==> config.mk <==
export PLATFORM = asap7
export DESIGN_NAME = traffic_ctrl
export DESIGN_NICKNAME = d
export VERILOG_FILES = /design/src/rtl/traffic_pkg.sv /design/src/rtl/tick_gen.sv /design/src/rtl/traffic_ctrl.sv
export SDC_FILE = /design/constraint.sdc
export NUM_CORES = 1
export LEC_CHECK = 0
export BUFFER_PORTS_ARGS = -buffer_cell BUFx2_ASAP7_75t_R
export CORE_ASPECT_RATIO = 0.9
export CORE_UTILIZATION = 35
export CORNER = TC
export DETAILED_ROUTE_END_ITERATION = 8
export GPL_TIMING_DRIVEN = 0
export PLACE_DENSITY = 0.53
export SYNTH_ARGS = -nofsm -noshare
export SYNTH_HDL_FRONTEND = slang
export SYNTH_SLANG_ARGS = --single-unit
==> constraint.sdc <==
# times in ps, capacitances in fF
create_clock -name Clk -period 424 [get_ports Clk]
set_input_delay 63.6 -clock Clk [delete_from_list [all_inputs] [get_ports Clk]]
set_output_delay 63.6 -clock Clk [all_outputs]
set_load 2 [all_outputs]
==> src/rtl/traffic_pkg.sv <==
// State and light encodings shared by the traffic controller and the indicator/display blocks.
package traffic_pkg;

  typedef enum logic [2:0] {HG, HY, FG, FY, AR} state_e;

  localparam logic [1:0] LIGHT_GREEN  = 2'b00;
  localparam logic [1:0] LIGHT_YELLOW = 2'b01;
  localparam logic [1:0] LIGHT_RED    = 2'b10;

  function automatic int max3(input int a, input int b, input int c);
    int m;
    m = (a > b) ? a : b;
    return (m > c) ? m : c;
  endfunction

endpackage

==> src/rtl/tick_gen.sv <==
// Timing-tick divider: one-cycle tick every TICK_DIV clocks, restarted by clr.
module tick_gen #(
  parameter int TICK_DIV = 100000000
) (
  input  logic Clk,
  input  logic reset,
  input  logic clr,
  output logic tick
);

  localparam int             DW       = (TICK_DIV > 1) ? $clog2(TICK_DIV) : 1;
  localparam logic [DW-1:0]  DIV_LAST = DW'(TICK_DIV - 1);

  logic [DW-1:0] div_q, div_d;

  assign tick = (div_q == DIV_LAST);

  always_comb begin
    div_d = div_q + 1'b1;
    if (clr || tick) div_d = '0;
  end

  always_ff @(posedge Clk or posedge reset) begin
    if (reset) div_q <= '0;
    else       div_q <= div_d;
  end

endmodule

==> src/rtl/traffic_ctrl.sv <==
// Highway/farm-road signal controller with ambulance all-red preemption (Moore outputs).
// Define FR_EXTEND_EN to hold farm green while a car is present, up to FR_MAX_GREEN ticks.
module traffic_ctrl
  import traffic_pkg::*;
#(
  parameter int TICK_DIV     = 100000000,
  parameter int HW_MIN_GREEN = 10,
  parameter int YELLOW_TIME  = 3,
  parameter int FR_GREEN     = 5,
  parameter int FR_MAX_GREEN = 15
) (
  input  logic       Clk,
  input  logic       reset,
  input  logic       C,
  input  logic       AMB,
  output logic [1:0] HW_LIGHT,
  output logic [1:0] FR_LIGHT,
  output logic       AMB_ACTIVE
);

  localparam int TW_RAW = $clog2(max3(HW_MIN_GREEN, FR_MAX_GREEN, YELLOW_TIME) + 1);
  localparam int TW     = (TW_RAW < 1) ? 1 : TW_RAW;

  localparam logic [TW-1:0] TCNT_MAX = '1;
  localparam logic [TW-1:0] HW_MIN_T = TW'(HW_MIN_GREEN);
  localparam logic [TW-1:0] YEL_T    = TW'(YELLOW_TIME);
  localparam logic [TW-1:0] FR_T     = TW'(FR_GREEN);

  state_e        state_q, state_d;
  logic [TW-1:0] tcnt_q, tcnt_d, tcnt_eff;
  logic          tick, state_chg, fg_done;

  assign state_chg = (state_d != state_q);

  tick_gen #(.TICK_DIV(TICK_DIV)) u_tick (
    .Clk   (Clk),
    .reset (reset),
    .clr   (state_chg),
    .tick  (tick)
  );

  // Count including this cycle's tick so every phase lasts an exact multiple of TICK_DIV.
  always_comb begin
    tcnt_eff = tcnt_q;
    if (tick && (tcnt_q != TCNT_MAX)) tcnt_eff = tcnt_q + 1'b1;
    tcnt_d = state_chg ? '0 : tcnt_eff;
  end

`ifdef FR_EXTEND_EN
  localparam logic [TW-1:0] FR_MAX_T = TW'(FR_MAX_GREEN);
  assign fg_done = (tcnt_eff >= FR_MAX_T) || (!C && (tcnt_eff >= FR_T));
`else
  assign fg_done = (tcnt_eff >= FR_T);
`endif

  always_ff @(posedge Clk or posedge reset) begin
    if (reset) begin
      state_q <= HG;
      tcnt_q  <= '0;
    end else begin
      state_q <= state_d;
      tcnt_q  <= tcnt_d;
    end
  end

  always_comb begin
    state_d    = state_q;
    HW_LIGHT   = LIGHT_RED;
    FR_LIGHT   = LIGHT_RED;
    AMB_ACTIVE = 1'b0;
    unique case (state_q)
      HG: begin
        HW_LIGHT = LIGHT_GREEN;
        if (AMB || (C && (tcnt_eff >= HW_MIN_T))) state_d = HY;
      end
      HY: begin
        HW_LIGHT = LIGHT_YELLOW;
        if (tcnt_eff >= YEL_T) state_d = AMB ? AR : FG;
      end
      FG: begin
        FR_LIGHT = LIGHT_GREEN;
        if (AMB || fg_done) state_d = FY;
      end
      FY: begin
        FR_LIGHT = LIGHT_YELLOW;
        if (tcnt_eff >= YEL_T) state_d = AMB ? AR : HG;
      end
      AR: begin
        AMB_ACTIVE = 1'b1;
        if (!AMB) state_d = HG;
      end
      default: state_d = HG;
    endcase
  end

endmodule
# After elaboration in Yosys (flattened, before gate mapping)
# Cells that the tools add are included.
# word_totals
elab_cells,35
reg_bits,34
out_inout_bits,5
# op_classes
muxes,14
add_sub_neg,2
n_eq_ne,7
n_reduce_logical,6
n_lt_le_gt_ge,3
# ops
operator,n
"adder 27 x 1 -> 27 bit, second input constant",1
"equality test 27 bit, second input constant",1
2-to-1 mux 27 bit,1
2-to-1 mux 3 bit,7
case mux 3 bit (5 select lines),1
2-to-1 mux 4 bit,2
case mux 2 bit (2 select lines),2
"equality test 3 x 2 -> 1 bit, second input constant",2
"adder 4 x 1 -> 4 bit, second input constant",1
"greater-or-equal comparator 4 x 2 -> 1 bit, second input constant",1
"greater-or-equal comparator 4 x 3 -> 1 bit, second input constant",1
"greater-or-equal comparator 4 bit, second input constant",1
"!= test 4 bit, second input constant",1
"equality test 3 x 1 -> 1 bit, second input constant",1
"equality test 3 bit, second input constant",1
zero test 3 bit,1
logical OR 1 bit,3
!= test 3 bit,1
logical AND 1 bit,2
2-to-1 mux 1 bit,1

# Depth between registers and ports, before layout
# logic_depth
word_depth,11
depth_mapped,9
mapped_depth_nobuf,7

# Cells and area by module
# A second synthesis with hierarchy kept.
# hier_totals
cells_unflattened,199
area_unflattened_um2,28.460
# by_module_without_submodules
module,seq_area_each_um2,instances,cells_per_inst,area_each_um2
tick_gen,10.235,1,137,20.864
traffic_ctrl,2.654,1,62,7.596

# Least setup slack after synthesis
# Ideal clock, no wire load.
# synth_timing
path_type,register to register
start,register u_tick.div_q[0]
end,register u_tick.div_q[23]
slack_ps,-6.1
arrival_ps,409.3
setup_ps,20.9
path_buffers,0
stages_incl_launch_ff,8
cell_sequence,DFFASRHQNx1 -> OR4x1 -> OR5x1 -> OR4x1 -> OR5x1 -> OR3x1 -> XOR2x2 -> AND3x1
# synth_via
elab_chain_cells,11
# synth_lines
item,line,text
from (decl),tick_gen.sv:14,"logic [DW-1:0] div_q, div_d;"
from (signal assigned),tick_gen.sv:25,else div_q <= div_d;
equality test 27 bit,tick_gen.sv:16,assign tick = (div_q == DIV_LAST);
logical AND 1 bit,traffic_ctrl.sv:45,if (tick && (tcnt_q != TCNT_MAX)) tcnt_eff = tcnt_q + 1'b1;
2-to-1 mux 4 bit,traffic_ctrl.sv:45,
greater-or-equal comparator 4 bit,traffic_ctrl.sv:74,if (AMB || (C && (tcnt_eff >= HW_MIN_T))) state_d = HY;
logical AND 1 bit,traffic_ctrl.sv:74,
logical OR 1 bit,traffic_ctrl.sv:74,
2-to-1 mux 3 bit,traffic_ctrl.sv:74,
case mux 3 bit (5 select lines),traffic_ctrl.sv:71,unique case (state_q)
!= test 3 bit,traffic_ctrl.sv:33,assign state_chg = (state_d != state_q);
logical OR 1 bit,tick_gen.sv:20,if (clr || tick) div_d = '0;
2-to-1 mux 27 bit *,tick_gen.sv:20,
net u_tick.div_d[23],tick_gen.sv:14,
# Mark *: on every way through the listed nets, which the timed path passes. The rest lies on a longest branch.

# Worst setup path in the final report
# Same ends and word-level chain as after synthesis.

==> flow_summary.json <==
{
  "max_freq_ghz": 2.419,
  "postCtsResizedCells": 0,
  "power_per_cell_area_mw_per_mm2": 5645,
  "yosysWarningCount": 1,
  "yosysUniqueCellTypes": 25,
  "grt_pass1_wl_um": 750,
  "place_worst_setup_slack_ps": -31.26,
  "total_leakage_power_nw": 24.07,
  "cts_tree": "built",
  "cp_cell_sequence": "OR4x1 > OR5x1 > OR4x1 > OR5x1 > OR3x1 > XOR2x2 > AND3x1",
  "rrSetupSlack_ps": 11,
  "post-synth-top-area-fraction_pct": 48.02,
  "crit_type": "flip-flop to flip-flop",
  "fp-row-count": 30,
  "finalWirelength_um": 474,
  "grt_start_max_net_pins": 35,
  "clock_tree.htree_level_count": 2,
  "chipHeight_um": 10.31,
  "min-delay-path-class": "primary input to async pin",
  "post-route-drc-count": 0,
  "cp_slowest_cell": "DFFASRHQNx1",
  "post_synth_instance_area_um2": 26.84,
  "final.setup.worst_slack_ps": 10.57,
  "dieArea_um2": 115.8,
  "syn_inst": 181,
  "fp.coreArea_um2": 74.36,
  "clk_pin_slew_ps": 32,
  "numClockSinks": 34,
  "worstPathArrival_ps": 448,
  "synthTopCellsByArea": "DFFASRHQNx1, AND3x1, AND2x2",
  "clockRootBuffer": "BUFx2",
  "globalplace.congestion": 0.5235,
  "setup_viol_count_final": 0,
  "top_level_ports": 9,
  "max_cap_viol_count": 0,
  "timing.rr.end": "u_tick.div_q[23]",
  "synth-seq-cells": 34,
  "final_antenna_net_count": 0,
  "layout.cells.most_common_list": "DFFASRHQNx1, TIEHIx1, BUFx2",
  "vias_per_cell": 6.179,
  "route.vias.total": 1860,
  "timing.final.crit_share_pct": 97.51,
  "firstDrtPassIters": 2,
  "die-width_um": 11.23,
  "worst_pin_slew_ps": 66.60,
  "syn_avg_cell_area_um2": 0.1483,
  "reg2reg_depth": 7,
  "port-buffer-count": 8,
  "startpoint_type": "flip-flop",
  "clk-insertion-delay-late_ps": 51,
  "timing.critical_path.to_type": "flip-flop",
  "critical_path.reg2reg.startpoint": "u_tick.div_q[0]",
  "clock_skew_ps": 4.559,
  "grt_util_all_layers_pct": 5.091,
  "cpLargestDelayFamily": "simple AND/OR/NAND/NOR gates",
  "power.ir.vdd_worst_v": 0.001788,
  "clock_tree.buffer_depth": 2,
  "critical_path_peak_fanout": 5,
  "drive_gt1_share_pct": 27.80,
  "via_count_of_the_first_global_routing_pass": 1554,
  "max_slew_margin_pct": 79.19,
  "worstPathBufferInverterCount": 0,
  "report.final.slew_viol_count": 0,
  "tritoncts.num_buffers": 5,
  "area.growth.synth_to_final_pct": 21.62,
  "timing_hold_violations_final": 0,
  "global_route.overflow_total": 0,
  "drtIter0Drc": 80,
  "initial_utilization_pct": 36.10,
  "synth_area_leader_cell": "DFFASRHQNx1",
  "antenna_cells": 0,
  "ys_seq_area_share_pct": 48.02,
  "fin_crit_ps": 413.4,
  "dp_hpwl_um": 323.4,
  "required_ps": 458,
  "run_status": "finished clean",
  "fin_nets": 244,
  "largest_stage_delay_on_the_critical_path_ps": 78,
  "n_fill_cell": 400,
  "average_routed_wire_per_standard_cell_um": 1.575,
  "final_util_pct": 43.90
}
## through the flow
step | TNS (ps) | hold WS (ps) | cells | cell area (um^2) | power [mW]
after CTS | 0 | 27.92 | 294 | 31.86 | 0.1775
after detailed placement | -91.96 | 70.85 | 282 | 30.62 | 0.1115
after floorplan | -8.691 | 67.82 | 214 | 28.29 | 0.1074
after global placement | -89.91 | 70.82 | 282 | 30.62 | 0.1112
final | 0 | 17.98 | 301 | 32.64 | 0.1843
after global routing | -0.8725 | 16.02 | 301 | 32.64 | 0.1911
## cells by family after synthesis
group | Yosys count | share of synthesized area [%]
other cells | 1 | 0.1630
simple gates | 92 | 31.72
flops | 34 | 48.02
compound gates | 21 | 9.017
buf+inv | 22 | 4.454
xor+xnor | 11 | 6.627
## routing by layer
| metal | up-vias | track usage [%] | wire length, um |
|---|---|---|---|
| M7 | - | 0 | 0 |
| M6 | 0 | 0 | 0 |
| M5 | 0 | 1.417 | 11 |
| M4 | 14 | 1.730 | 32 |
| M3 | 75 | 9.057 | 217 |
| M2 | 1058 | 12.86 | 214 |
| M1 | 713 | - | - |
## what timing repair did
action,4_1_cts,5_1_grt
pin swaps,4,2
hold buffers,0,0
setup buffers,4,5
setup endpoints to repair,4,18
## state kept, by name, summed over array words and instances, names as in the netlist
register and flops:
state_q 3, tcnt_q 4, u_tick.div_q 27
## worst max-delay path by stage
stage / from / end / slack (ps) / depth (start not counted)
4_1_cts: u_tick.div_q[0] / u_tick.div_q[23] / 1 / 7
3_3_place_gp: u_tick.div_q[0] / u_tick.div_q[23] / -32 / 7
6_report: u_tick.div_q[0] / u_tick.div_q[23] / 11 / 7
2_1_floorplan: u_tick.div_q[0] / u_tick.div_q[23] / -6 / 7
5_1_grt: u_tick.div_q[0] / u_tick.div_q[23] / -0.9 / 7
3_5_place_dp: u_tick.div_q[0] / u_tick.div_q[23] / -31 / 7
## cell usage after synthesis
master and n:
DFFASRHQNx1 34, AND3x1 20, AND2x2 15, NAND2x1 15, INVx1 14, OR3x1 14, OR4x1 11, OAI21x1 10
BUFx2 8, XOR2x2 8, AND4x1 6, AO21x1 5, OR2x2 4, OR5x1 4, OA211x2 2, XNOR2x2 2
AND4x2 1, AO221x1 1, AO32x1 1, AOI21x1 1, AOI221x1 1, NAND3x1 1, NOR2x1 1, TIEHIx1 1
XNOR2x1 1
## power by group
| part | switching, mW | leakage (nW) | internal, mW |
|---|---|---|---|
| clock | 0.0312 | 1.06 | 0.0356 |
| combinational | 0.0156 | 18.0 | 0.0229 |
| sequential | 0.00883 | 5.00 | 0.0702 |
| total | 0.0556 | 24.1 | 0.129 |
## area by class of cell
class                   instances  area, um^2  share of cell area [%]
flip-flops and latches         34       12.89                   39.48
multi-input cells             124       12.71                   38.95
well taps                      60       1.750                   5.360
repair buffers                 19       1.720                   5.270
tie cells                      34       1.487                   4.556
clock buffers                   8      0.8894                   2.724
inverters                      14      0.6124                   1.876
plain buffers                   8      0.5832                   1.787
(Power assumes the default switching activity.)
